$ cat config.mk
export PLATFORM = asap7
export DESIGN_NAME = seq_divider
export DESIGN_NICKNAME = d
export VERILOG_FILES = /design/src/rtl/seq_divider.sv
export SDC_FILE = /design/constraint.sdc
export NUM_CORES = 1
export LEC_CHECK = 0
export BUFFER_PORTS_ARGS = -buffer_cell BUFx2_ASAP7_75t_R
export CAP_MARGIN = 20
export CORE_MARGIN = 3
export CORE_UTILIZATION = 45
export CORNER = BC
export DETAILED_ROUTE_END_ITERATION = 7
export PLACE_DENSITY = 0.65
export SYNTH_ARGS = -nofsm -noshare
export SYNTH_HDL_FRONTEND = slang
export SYNTH_SLANG_ARGS = --single-unit
$ cat constraint.sdc
# times in ps, capacitances in fF
create_clock -name clk -period 1130 [get_ports clk]
set_input_delay 226 -clock clk [delete_from_list [all_inputs] [get_ports clk]]
set_output_delay 226 -clock clk [all_outputs]
set_load 5 [all_outputs]
$ cat src/rtl/seq_divider.sv
// seq_divider: non-restoring signed/unsigned integer divider, one quotient bit per clock.
// Latency: done pulses WIDTH+2 cycles after start is accepted (2 cycles for divide-by-zero / early-out).
// Backpressure: start is ignored while busy=1; a start during the done cycle is accepted.
// Optional macro SEQ_DIVIDER_EARLY_OUT_EN: skip the iteration when |dividend| < |divisor|.
module seq_divider #(
  parameter  int WIDTH = 32,
  localparam int CNT_W = $clog2(WIDTH) + 1
) (
  input  logic               clk,
  input  logic               clr,
  input  logic               start,
  input  logic               signed_op,
  input  logic [WIDTH-1:0]   dividend,
  input  logic [WIDTH-1:0]   divisor,
  output logic               busy,
  output logic               done,
  output logic               div_by_zero,
  output logic [2*WIDTH-1:0] c
);

  typedef enum logic [1:0] {S_IDLE, S_RUN, S_FIX} state_t;

  state_t             state_q, state_d;
  logic [WIDTH:0]     a_q, a_d;        // partial remainder, one extra sign bit
  logic [WIDTH-1:0]   q_q, q_d;        // quotient bits; holds raw dividend on divide-by-zero
  logic [WIDTH-1:0]   m_q, m_d;        // divisor magnitude
  logic [CNT_W-1:0]   cnt_q, cnt_d;
  logic               dz_q, dz_d;      // divisor was zero
  logic               negq_q, negq_d;  // quotient must be negated at the end
  logic               negr_q, negr_d;  // remainder must be negated at the end
  logic [2*WIDTH-1:0] c_q, c_d;
  logic               done_q, done_d;
  logic               dbz_q, dbz_d;

  logic [WIDTH-1:0]   dvd_mag, dvs_mag;
  logic               early;
  logic [WIDTH:0]     a_sh, a_step;
  logic [WIDTH-1:0]   a_fix, quo, rem;

  // Magnitudes are modulo 2^WIDTH, so the most-negative value maps onto itself.
  assign dvd_mag = (signed_op && dividend[WIDTH-1]) ? -dividend : dividend;
  assign dvs_mag = (signed_op && divisor[WIDTH-1])  ? -divisor  : divisor;

`ifdef SEQ_DIVIDER_EARLY_OUT_EN
  assign early = (dvd_mag < dvs_mag);
`else
  assign early = 1'b0;
`endif

  // One non-restoring step: the add/subtract choice follows the sign of A before the shift.
  assign a_sh   = {a_q[WIDTH-1:0], q_q[WIDTH-1]};
  assign a_step = a_q[WIDTH] ? (a_sh + {1'b0, m_q}) : (a_sh - {1'b0, m_q});

  // Final correction lands in [0, M), so only the low WIDTH bits matter.
  assign a_fix = a_q[WIDTH-1:0] + (a_q[WIDTH] ? m_q : '0);
  assign quo   = negq_q ? -q_q : q_q;
  assign rem   = negr_q ? -a_fix : a_fix;

  // Next-state and datapath updates for the IDLE/RUN/FIX sequence.
  always_comb begin
    state_d = state_q;
    a_d     = a_q;
    q_d     = q_q;
    m_d     = m_q;
    cnt_d   = cnt_q;
    dz_d    = dz_q;
    negq_d  = negq_q;
    negr_d  = negr_q;
    c_d     = c_q;
    done_d  = 1'b0;
    dbz_d   = dbz_q;
    case (state_q)
      S_IDLE: begin
        if (start) begin
          negq_d = signed_op & (dividend[WIDTH-1] ^ divisor[WIDTH-1]);
          negr_d = signed_op & dividend[WIDTH-1];
          m_d    = dvs_mag;
          cnt_d  = '0;
          if (divisor == '0) begin
            dz_d    = 1'b1;
            a_d     = '0;
            q_d     = dividend;
            state_d = S_FIX;
          end else if (early) begin
            // Quotient 0; remainder magnitude re-signed in FIX gives the original dividend.
            dz_d    = 1'b0;
            a_d     = {1'b0, dvd_mag};
            q_d     = '0;
            state_d = S_FIX;
          end else begin
            dz_d    = 1'b0;
            a_d     = '0;
            q_d     = dvd_mag;
            state_d = S_RUN;
          end
        end
      end
      S_RUN: begin
        a_d = a_step;
        q_d = {q_q[WIDTH-2:0], ~a_step[WIDTH]};
        if (cnt_q == CNT_W'(WIDTH - 1)) begin
          state_d = S_FIX;
        end else begin
          cnt_d = cnt_q + CNT_W'(1);
        end
      end
      S_FIX: begin
        done_d  = 1'b1;
        state_d = S_IDLE;
        if (dz_q) begin
          c_d   = {{WIDTH{1'b1}}, q_q};
          dbz_d = 1'b1;
        end else begin
          c_d   = {quo, rem};
          dbz_d = 1'b0;
        end
      end
      default: state_d = S_IDLE;
    endcase
  end

  // State and datapath registers; clr abandons any divide in flight.
  always_ff @(posedge clk or posedge clr) begin
    if (clr) begin
      state_q <= S_IDLE;
      a_q     <= '0;
      q_q     <= '0;
      m_q     <= '0;
      cnt_q   <= '0;
      dz_q    <= 1'b0;
      negq_q  <= 1'b0;
      negr_q  <= 1'b0;
      c_q     <= '0;
      done_q  <= 1'b0;
      dbz_q   <= 1'b0;
    end else begin
      state_q <= state_d;
      a_q     <= a_d;
      q_q     <= q_d;
      m_q     <= m_d;
      cnt_q   <= cnt_d;
      dz_q    <= dz_d;
      negq_q  <= negq_d;
      negr_q  <= negr_d;
      c_q     <= c_d;
      done_q  <= done_d;
      dbz_q   <= dbz_d;
    end
  end

  assign busy        = (state_q != S_IDLE);
  assign done        = done_q;
  assign div_by_zero = dbz_q;
  assign c           = c_q;

endmodule

==> impl_results.md, run 1 <==
- Critical path arrival: about 710 ps
- Share of layout cells above drive strength 1: between 30% and 40%
- Die Height: 30.4 um
- Root Buffer: BUFx8
- Hold buffers post-CTS: 0
- Peak supply drop: roughly 2500 uV
- Crit-path cells: BUFx2 -> OR5x1 -> OR4x1 -> OR5x1 -> OR4x1 -> OR4x1 -> OR3x2 -> OR5x1 -> AND3x2 -> NAND2x1 -> XNOR2x2 -> OA211x2 -> AO221x1
- Dominant cell type by area after synthesis: DFFASRHQNx1
- Ant. Diodes: 0
- CP Data Required Time: 1186 ps
- Fin crit period: 650 ps
- Uppermost routed layer: M6
- Cell variety after synth: 41
- Final setup violation count: 0
- Number of CTS-inserted buffers: 17
- M3 wire length: 3160 um
- RSZ-0062 raised after global routing: false
- Resize count post-CTS: 0
- Initial DRC count: approximately 640
- Critical path class: input pin to flop
- Area added between synthesis and finish: 8.15%
- Max_cap viols: 0
- Horiz. Die Dim: 30.4 um
- Clock tree from TritonCTS: built
- Pre-CTS setup slack: 423 ps
- Post-CTS Setup Inserts: 0
- YS warnings: 1
- Post-synthesis sequential element count: 174
- Final net count: between 2,000 and 2,500
- Post-route cell area: 290 um2
- Grt ovf: 0
- Total track usage: under 10%
- Top cells by area, synth: DFFASRHQNx1 25%, XNOR2x2 13%, OA21x2 5.0%, AO21x1 4.7%, BUFx2 4.2%
- FP Rows: 89
- DRC violations left: 0
- First-pass GRT wire length: 10,100 um
- Detailed Place HPWL: approximately 5200 um
- Placed instance area: 280 um2
- Cell Area, Synth: around 270 um2
- Clock Skews: 12.8 ps
- Worst-path fanout max: 31
- Detail Route Antenna Nets: 0
- Slew headroom: -7.35%
- Fraction of registers with async set/reset: 100%
- Synth Flop Type: DFFASRHQNx1
- CTS Sinks: 174
- Synth top area share: between 20% and 30%
- Number of vias per cell: 8.41
- Leakage power: between 150 and 200 nW
- Post-Syn Instances: 2,073
- Largest net degree at the start of global routing: 98
- CTS HTree Levels: 4
- Initial Util: 45.8%
- Max frequency: 1540 MHz
- Vias in the first global route: 17,700
- Clock Path Buffers: 2
- Outcome: complete, but fails checks
- Startpoint Class: input pin
- Wire length on M2: 2660 um
- Setup ws final: 480 ps
- Worst Hold Class: flop to flop
- Register-to-register path setup slack: 532 ps
- WL final: 6770 um
- Failing checks: max-slew violations
- Final Cycle Share: 57.5%
- Avg Cell Area, Syn: 0.129 um2
- CP max stage cell: OR5x1
- Core area: 585 um2
- P per Cell Area: approximately 12,000 mW/mm2
- Fin. max-slew vios: 51
- Nature of the critical path endpoint: flop
- Clock slew at reported path FFs: 14 ps
- Vias: 20,600
- M4 Wirelength: around 730 um
- 1st-pass router iterations: 4
- Delay of the slowest critical-path stage: 50 ps
- Worst-Margin Slew: 344 ps
- Avg WL per Cell: 2.77 um
- Die area: 924 um2
- Ports: 135
- IO buf count: 134
- Worst-Skew Late Latency: slightly above 70 ps
- Final Hold Fails: 0
- Hold Slack: 38.4 ps
- Setup TNS: 0 ps
- Gpl congestion: 0.615
- Register area share after synthesis: 24.6%
layer usage:
metal	up-vias	track usage [%]
M6	0	0
M4	123	2.58
M1	7479	-
M7	-	0
M5	4	2.14
M2	11600	20.4
M3	1309	16.3
final cells by class:
cell class | count | area [um2]
Tie cell | 174 | 7.61
Timing Repair Buffer | 145 | 10.8
Multi-Input combinational cell | 1569 | 183
Inverter | 173 | 7.60
Fill cell | 3086 | 295
Clock buffer | 18 | 5.48
Sequential cell | 174 | 66.0
Clock inverter | 14 | 4.17
Tap cell | 178 | 5.19
cells in the mapped netlist (39+ instances only):
library cell	number
AOI21x1	46
AND3x1	103
AND2x2	98
NOR2x1	82
OR2x2	83
OAI21x1	39
AO21x1	145
AO221x1	46
NAND2x1	94
OA21x2	131
OA211x2	43
BUFx2	155
OR3x1	73
INVx1	173
XOR2x2	65
DFFASRHQNx1	174
XNOR2x2	213
cells in the final DEF, fill, tap and decap left out, types with 39 or more instances in the layout:
master | netlist | routed
XNOR2x2 | 213 | 213
DFFASRHQNx1 | 174 | 174
TIEHIx1 | 1 | 174
INVx1 | 173 | 172
AO21x1 | 145 | 145
BUFx2 | 155 | 134
OA21x2 | 131 | 131
AND3x1 | 103 | 103
AND2x2 | 98 | 98
NAND2x1 | 94 | 93
OR2x2 | 83 | 83
NOR2x1 | 82 | 82
OR3x1 | 73 | 73
XOR2x2 | 65 | 65
AOI21x1 | 46 | 46
AO221x1 | 46 | 46
OA211x2 | 43 | 43
OAI21x1 | 39 | 39
final timing paths:
path,start,to,cells after the start
setup / recovery,divisor[3],q_q[13],13
hold / removal,c[36],c[36],1
setup reg to reg,a_q[32],c[27],13
hold reg to reg,c[36],c[36],1
max in group asynchronous,clr,c[57],4
min in group asynchronous,clr,m_q[0],2
cell families (layout without fill, tap and decap cells):
group | Yosys count | in the layout | share of synthesized area, %
AOI/OAI and AO/OA | 608 | 608 | 27.5
xor gates and xnor gates | 278 | 278 | 16.6
adders and majority gates | 33 | 33 | 1.67
buffers and inverters | 329 | 350 | 7.09
DFF | 174 | 174 | 24.6
other | 1 | 174 | 0.0163
and+or+nand+nor | 650 | 650 | 22.5
report_power, final:
group | switching [mW] | leakage, nW | internal (mW)
clock network | 0.126 | 7.09 | 0.154
registers | 0.262 | 20.8 | 0.409
logic | 1.15 | 146 | 1.36
total | 1.53 | 174 | 1.92
critical path, delay by kind of cell:
kind	cells	cell delay [ps]
compound gates	2	49
xor+xnor	1	27
buf+inv	1	15
simple gates	9	369
flip-flops by register name, summed over array words and instances (netlist names):
signal	count
a_q	33
c	64
cnt_q	6
div_by_zero	1
done	1
dz_q	1
m_q	32
negq_q	1
negr_q	1
q_q	32
state_q	2
per-stage QoR:
| stage | total power [mW] | instances | utilization (%) |
|---|---|---|---|
| after floorplan | 2.89 | 2246 | - |
| after global placement | 3.14 | 2413 | 47.9 |
| after detailed placement | 3.16 | 2413 | 47.9 |
| after CTS | 3.44 | 2445 | 49.5 |
| after global routing | 3.56 | 2445 | 49.5 |
| final | 3.45 | 2445 | 49.5 |
Power figures use the tool's default switching activity.
==> inputs of run 2 (changes only) <==
clock period = 616 ps   (was 1130 ps; I/O delays follow)
==> run 2 against run 1 <==
The flow now finishes without violations. First-iteration DRC count decreased by 6.2%. Core utilization decreased by 0.11 points. Sequential share of layout area increased by 0.050 points. Register-to-register slack lost 420 ps. Non-clock buffer count up 2. Critical path type unchanged.
==> impl_results.md, run 2 (synthesis gave the netlist of run 1 again) <==
- Horiz. Die Dim: 30.4 um (unchanged)
- CTS HTree Levels: 4 (unchanged)
- Critical path class: input pin to flop (unchanged)
- Avg WL per Cell: 2.76 um (was 2.77 um)
- Clock Skews: 11.7 ps (was 12.8 ps)
- First-pass GRT wire length: 10,100 um (about the same)
- Root Buffer: BUFx8 (unchanged)
- Final net count: 2,326 (was 2,324)
- Hold Crit Start: c[33] (was c[36])
- Most frequent cells in the layout: 213 x XNOR2x2, 174 x DFFASRHQNx1, 174 x TIEHIx1 (unchanged)
- Max reg flops: 64 (unchanged)
- Final setup violation count: 0 (unchanged)
- Wire length on M2: 2730 um (was 2660 um)
- Detail Route Antenna Nets: 0 (unchanged)
- Vias: 20,400 (was 20,600)
- R2R Path Start: a_q[32] (unchanged)
- Clock Path Buffers: 2 (unchanged)
- Delay of the slowest critical-path stage: 51 ps (was 50 ps)
- Vias in the first global route: 17,600 (was 17,700)
- Core area: 585 um2 (unchanged)
- Hold Crit Endpoint: c[33] (was c[36])
- Final Hold Fails: 0 (unchanged)
- Detailed Place HPWL: 5230 um (was 5180 um)
- Number of vias per cell: 8.32 (was 8.41)
- Largest net degree at the start of global routing: 113 (was 98)
- NetSw: 2.81 mW (was 1.53 mW)
- Crit-path cells: BUFx2 -> OR5x1 -> OR4x1 -> OR5x1 -> OR4x1 -> OR4x1 -> OR3x2 -> OR5x1 -> AND3x2 -> NAND2x1 -> XNOR2x2 -> OA211x2 -> AO221x1 (unchanged)
- Fin. max-slew vios: 0 (was 51)
- IO buf count: 134 (unchanged)
- Critical path arrival: 603 ps (was 706 ps)
- 1st-pass router iterations: 6 (was 4)
- M3 wire length: 3130 um (was 3160 um)
- CP top delay family: simple AND/OR/NAND/NOR gates (unchanged)
- DRC violations left: 0 (unchanged)
- Total power: 6.32 mW (was 3.45 mW)
- Reg power frac: 19.4% (about the same)
- Outcome: completed (was complete, but fails checks)
- Leakage power: 174 nW (about the same)
- Comb pwr share: 72.6% (was 72.5%)
- Worst-Skew Late Latency: 68 ps (was 71 ps)
- Startpoint Class: input pin (unchanged)
- Die Height: 30.4 um (unchanged)
- Post-route cell area: 289 um2 (was 290 um2)
- Total track usage: 8.52% (was 8.51%)
- FP Rows: 89 (unchanged)
- Finished Layout Cells: 2,447 (was 2,445)
- Worst-path fanout max: 31 (unchanged)
- Worst reg2reg path depth: 13 (unchanged)
- Max frequency: 1830 MHz
- P per Cell Area: 21,900 mW/mm2 (was 11,900 mW/mm2)
- WL final: 6760 um (was 6770 um)
- Max_cap viols: 0 (unchanged)
- Reg-to-reg endpoint: c[27] (unchanged)
- Worst Hold Class: flop to flop (unchanged)
- Hold-critical path depth: 1 (unchanged)
- Area added between synthesis and finish: 7.91% (was 8.15%)
- Ports: 135 (unchanged)
- Peak supply drop: 5460 uV (was 2460 uV)
- Post-layout util: 49.4% (was 49.5%)
- Grt ovf: 0 (unchanged)
- Crit path buffers/inverters: 1 (unchanged)
- Initial Util: 45.8% (unchanged)
- Post-CTS Setup Inserts: 0 (unchanged)
- Ant. Diodes: 0 (unchanged)
- Switching share of power: 44.4% (about the same)
- CTS Sinks: 174 (unchanged)
- Clock tree from TritonCTS: built (unchanged)
- Clock Power Share: 8.0% (was 8.1%)
- CP Data Required Time: 672 ps (was 1186 ps)
- Clock slew at reported path FFs: 12 ps (was 14 ps)
- Placed instance count: 2,415 (was 2,413)
- Slew headroom: 14.3% (was -7.35%)
- Internal power: 3.52 mW (was 1.92 mW)
- Initial DRC count: 601 (was 641)
- Nature of the critical path endpoint: flop (unchanged)
- Setup TNS: 0 ps (unchanged)
- M4 Wirelength: 716 um (was 733 um)
- Gpl congestion: 0.608 (was 0.615)
- Fin crit period: 547 ps
- Share of layout cells above drive strength 1: 39.5% (was 39.4%)
- Register-to-register path setup slack: 115 ps (was 532 ps)
- Most common cell after layout, fill and taps aside: XNOR2x2 (unchanged)
- RSZ-0062 raised after global routing: false (unchanged)
- Worst-Margin Slew: 274 ps (was 344 ps)
- Hold buffers post-CTS: 0 (unchanged)
- Final Cycle Share: 88.8%
- Die area: 924 um2 (unchanged)
- CP max stage cell: OR5x1 (unchanged)
- Resize count post-CTS: 0 (unchanged)
- Number of CTS-inserted buffers: 17 (unchanged)
- Placed instance area: 280 um2 (about the same)
==> run 2: cell type report <==
class                           instances  area [um2]
Tap cell                              178        5.19
Clock buffer                           19        5.61
Sequential cell                       174        66.0
Clock inverter                         13        3.16
Tie cell                              174        7.61
Inverter                              173        7.60
Timing Repair Buffer                  147        11.0
Fill cell                            3046         296
Multi-Input combinational cell       1569         183
==> run 2: metrics by stage <==
| stage | hold slack, ps | setup WS, ps |
|---|---|---|
| 2_1_floorplan | 37.2 | 81.0 |
| 3_3_place_gp | 38.2 | 15.9 |
| 3_5_place_dp | 38.5 | 8.56 |
| 4_1_cts | 38.7 | 73.1 |
| 5_1_grt | 39.6 | 59.2 |
| 6_report | 38.4 | 68.7 |
==> run 2: worst register-to-register path, stage delays in order, from the launching register on <==
cell	delay, ps
DFFASRHQNx1	61
BUFx6f	37
NOR2x1	117
XNOR2x2	35
AO31x2	25
AND4x1	27
AND4x1	24
AOI211x1	14
XOR2x2	35
AO31x2	18
AND4x1	33
AND2x2	22
XOR2x2	26
OA21x2	15
==> run 2: worst max path at each step <==
stage                   end       start  depth (start not counted)  slack, ps
finish              q_q[16]  divisor[3]                         13         69
global route        q_q[16]  divisor[3]                         13         59
CTS                  q_q[9]  divisor[3]                         13         73
detailed placement  q_q[16]  divisor[3]                         13          9
global placement    q_q[16]  divisor[3]                         13         16
floorplan             c[27]     a_q[32]                         19         81
==> run 2: power by group through the flow <==
stage / Combinational, mW / Sequential, mW / Clock [mW]
floorplan: 4.39 / 0.916 / 0
global placement: 4.53 / 1.22 / 0
detailed placement: 4.56 / 1.23 / 0
CTS: 4.57 / 1.22 / 0.512
global route: 4.76 / 1.24 / 0.526
finish: 4.59 / 1.23 / 0.505
==> run 2: layer usage <==
layer / vias up / part of all wire, % / GRT usage, %
M5: 6 / 2.6 / 1.90
M7: - / 0.089 / 0.0659
M3: 1239 / 46 / 16.2
M2: 11500 / 40 / 20.8
M4: 133 / 11 / 2.58
M6: 2 / 0 / 0
M1: 7483 / - / -
==> inputs of run 3 (changes only) <==
CAP_MARGIN = unset   (was 20)
CELL_PAD_IN_SITES_DETAIL_PLACEMENT = 0   (was unset)
CELL_PAD_IN_SITES_GLOBAL_PLACEMENT = 1   (was unset)
CORE_UTILIZATION = 47   (was 45)
PLACE_DENSITY = 0.8   (was 0.65)
==> run 3 against run 2 <==
Non-clock buffer count grew 1. First-iteration DRC count shrank 19%. Global-route usage grew 0.32 points. Via count shrank 0.81%. Worst hold slack lost 0.17 ps. Sequential share of layout area is essentially flat. Setup slack gained 6.2 ps. Combinational power is essentially flat. Sequential cell count is the same.
==> impl_results.md, run 3 (synthesis gave the netlist of run 1 again) <==
- Outcome: completed (unchanged)
- WL final: 6740 um (was 6760 um)
- Total track usage: 8.84% (was 8.52%)
- Clock Skews: 11.3 ps (was 11.7 ps)
- Number of CTS-inserted buffers: 17 (unchanged)
- Clock slew at reported path FFs: 20 ps (was 12 ps)
- Hold buffers post-CTS: 0 (unchanged)
- Post-layout util: 51.7% (was 49.4%)
- Crit-path cells: BUFx2 -> OR5x1 -> OR4x1 -> OR5x1 -> OR4x1 -> OR4x1 -> OR3x2 -> OR5x1 -> AND3x2 -> NAND2x1 -> XNOR2x2 -> OA211x2 -> AO221x1 (unchanged)
- Fin crit period: 541 ps (was 547 ps)
- Worst-Margin Slew: 313 ps (was 274 ps)
- Die area: 893 um2 (was 924 um2)
- P per Cell Area: 21,900 mW/mm2 (about the same)
- Delay of the slowest critical-path stage: 48 ps (was 51 ps)
- Avg WL per Cell: 2.76 um (about the same)
- DRC violations left: 0 (unchanged)
- Area added between synthesis and finish: 7.87% (was 7.91%)
- Core area: 559 um2 (was 585 um2)
- Pre-CTS setup slack: 19.4 ps (was 8.56 ps)
- Clock Path Buffers: 2 (unchanged)
- Final net count: 2,327 (was 2,326)
- Die Height: 29.9 um (was 30.4 um)
- Max reg flops: 64 (unchanged)
- CP max stage cell: OR5x1 (unchanged)
- Most common cell after layout, fill and taps aside: XNOR2x2 (unchanged)
- Setup ws final: 74.9 ps (was 68.7 ps)
- Vias: 20,200 (was 20,400)
- Worst-path fanout max: 31 (unchanged)
- Critical path arrival: 596 ps (was 603 ps)
- Worst-Skew Late Latency: 69 ps (was 68 ps)
- Max_cap viols: 0 (unchanged)
- Critical path class: input pin to flop (unchanged)
- IO buf count: 134 (unchanged)
- Grt ovf: 0 (unchanged)
- Final setup violation count: 0 (unchanged)
- Most frequent cells in the layout: 213 x XNOR2x2, 174 x DFFASRHQNx1, 174 x TIEHIx1 (unchanged)
- Startpoint Class: input pin (unchanged)
- RSZ-0062 raised after global routing: false (unchanged)
- Ant. Diodes: 0 (unchanged)
- Number of vias per cell: 8.27 (was 8.32)
- Detailed Place HPWL: 5190 um (was 5230 um)
- Setup TNS: 0 ps (unchanged)
- Resize count post-CTS: 0 (unchanged)
- Share of layout cells above drive strength 1: 39.5% (about the same)
- Fin. max-slew vios: 0 (unchanged)
- Root Buffer: BUFx8 (unchanged)
- Max frequency: 1850 MHz (was 1830 MHz)
- Vias in the first global route: 17,500 (was 17,600)
- Leakage power: 175 nW (was 174 nW)
- Final Hold Fails: 0 (unchanged)
- Detail Route Antenna Nets: 0 (unchanged)
- Final Cycle Share: 87.8% (was 88.8%)
- Ports: 135 (unchanged)
- 1st-pass router iterations: 4 (was 6)
- Horiz. Die Dim: 29.9 um (was 30.4 um)
- Initial Util: 47.9% (was 45.8%)
- Peak supply drop: 5070 uV (was 5460 uV)
- CTS HTree Levels: 4 (unchanged)
- CP Data Required Time: 671 ps (was 672 ps)
- Worst Hold Class: flop to flop (unchanged)
- Nature of the critical path endpoint: flop (unchanged)
- Initial DRC count: 488 (was 601)
- CTS Sinks: 174 (unchanged)
- Largest net degree at the start of global routing: 112 (was 113)
- FP Rows: 87 (was 89)
- Hold Slack: 38.3 ps (was 38.4 ps)
- First-pass GRT wire length: 10,100 um (about the same)
- Slew headroom: 2.24% (was 14.3%)
- Gpl congestion: 0.596 (was 0.608)
- Post-CTS Setup Inserts: 0 (unchanged)
- Clock tree from TritonCTS: built (unchanged)
## run 3: cell count changes in the layout (fill, tap and decap cells not counted), sizes merged
cell and change:
INV +2, CKINVDC -1
## run 3: cell type report
| cell class | instances | area [um2] |
|---|---|---|
| Clock buffer | 18 | 5.54 |
| Clock inverter | 14 | 3.11 |
| Fill cell | 2975 | 270 |
| Inverter | 173 | 7.60 |
| Multi-Input combinational cell | 1569 | 183 |
| Sequential cell | 174 | 66.0 |
| Tap cell | 174 | 5.07 |
| Tie cell | 174 | 7.61 |
| Timing Repair Buffer | 148 | 11.2 |
## run 3: worst max-delay path, delay by kind of cell
kind,cells,cell delay [ps]
compound gates,2,49
simple gates,9,359
xor+xnor,1,27
buf+inv,1,16
## run 3: worst paths after layout
kind / end / startpoint / slack (ps) / cells after the start
min: c[36] / c[36] / 38 / 1
min in group asynchronous: m_q[2] / clr / 81 / 2
min reg2reg: c[36] / c[36] / 38 / 1
max: q_q[11] / divisor[3] / 75 / 13
max reg2reg: c[27] / a_q[32] / 99 / 13
max in group asynchronous: c[33] / clr / 425 / 3
## run 3: metal layers
metal  vias up  wire length (um)  track usage, %
M1        7485                 -               -
M2       11300              2670            21.3
M3        1277              3100            16.7
M4         103               813            3.27
M5           2               146            1.78
M6           0                 4               0
M7           -                 0               0
## run 3: stage by stage
step / instance area [um2] / power (mW) / instances
5_1_grt: 289 / 6.53 / 2444
2_1_floorplan: 276 / 5.31 / 2246
3_5_place_dp: 280 / 5.79 / 2412
6_report: 289 / 6.32 / 2444
4_1_cts: 289 / 6.30 / 2444
3_3_place_gp: 280 / 5.75 / 2412
## run 3: power by group
group          internal [mW]  switching (mW)  leakage, nW
Combinational           2.48            2.10          147
Sequential             0.751           0.471         20.8
Clock                  0.284           0.229         7.14
Total                   3.52            2.81          175
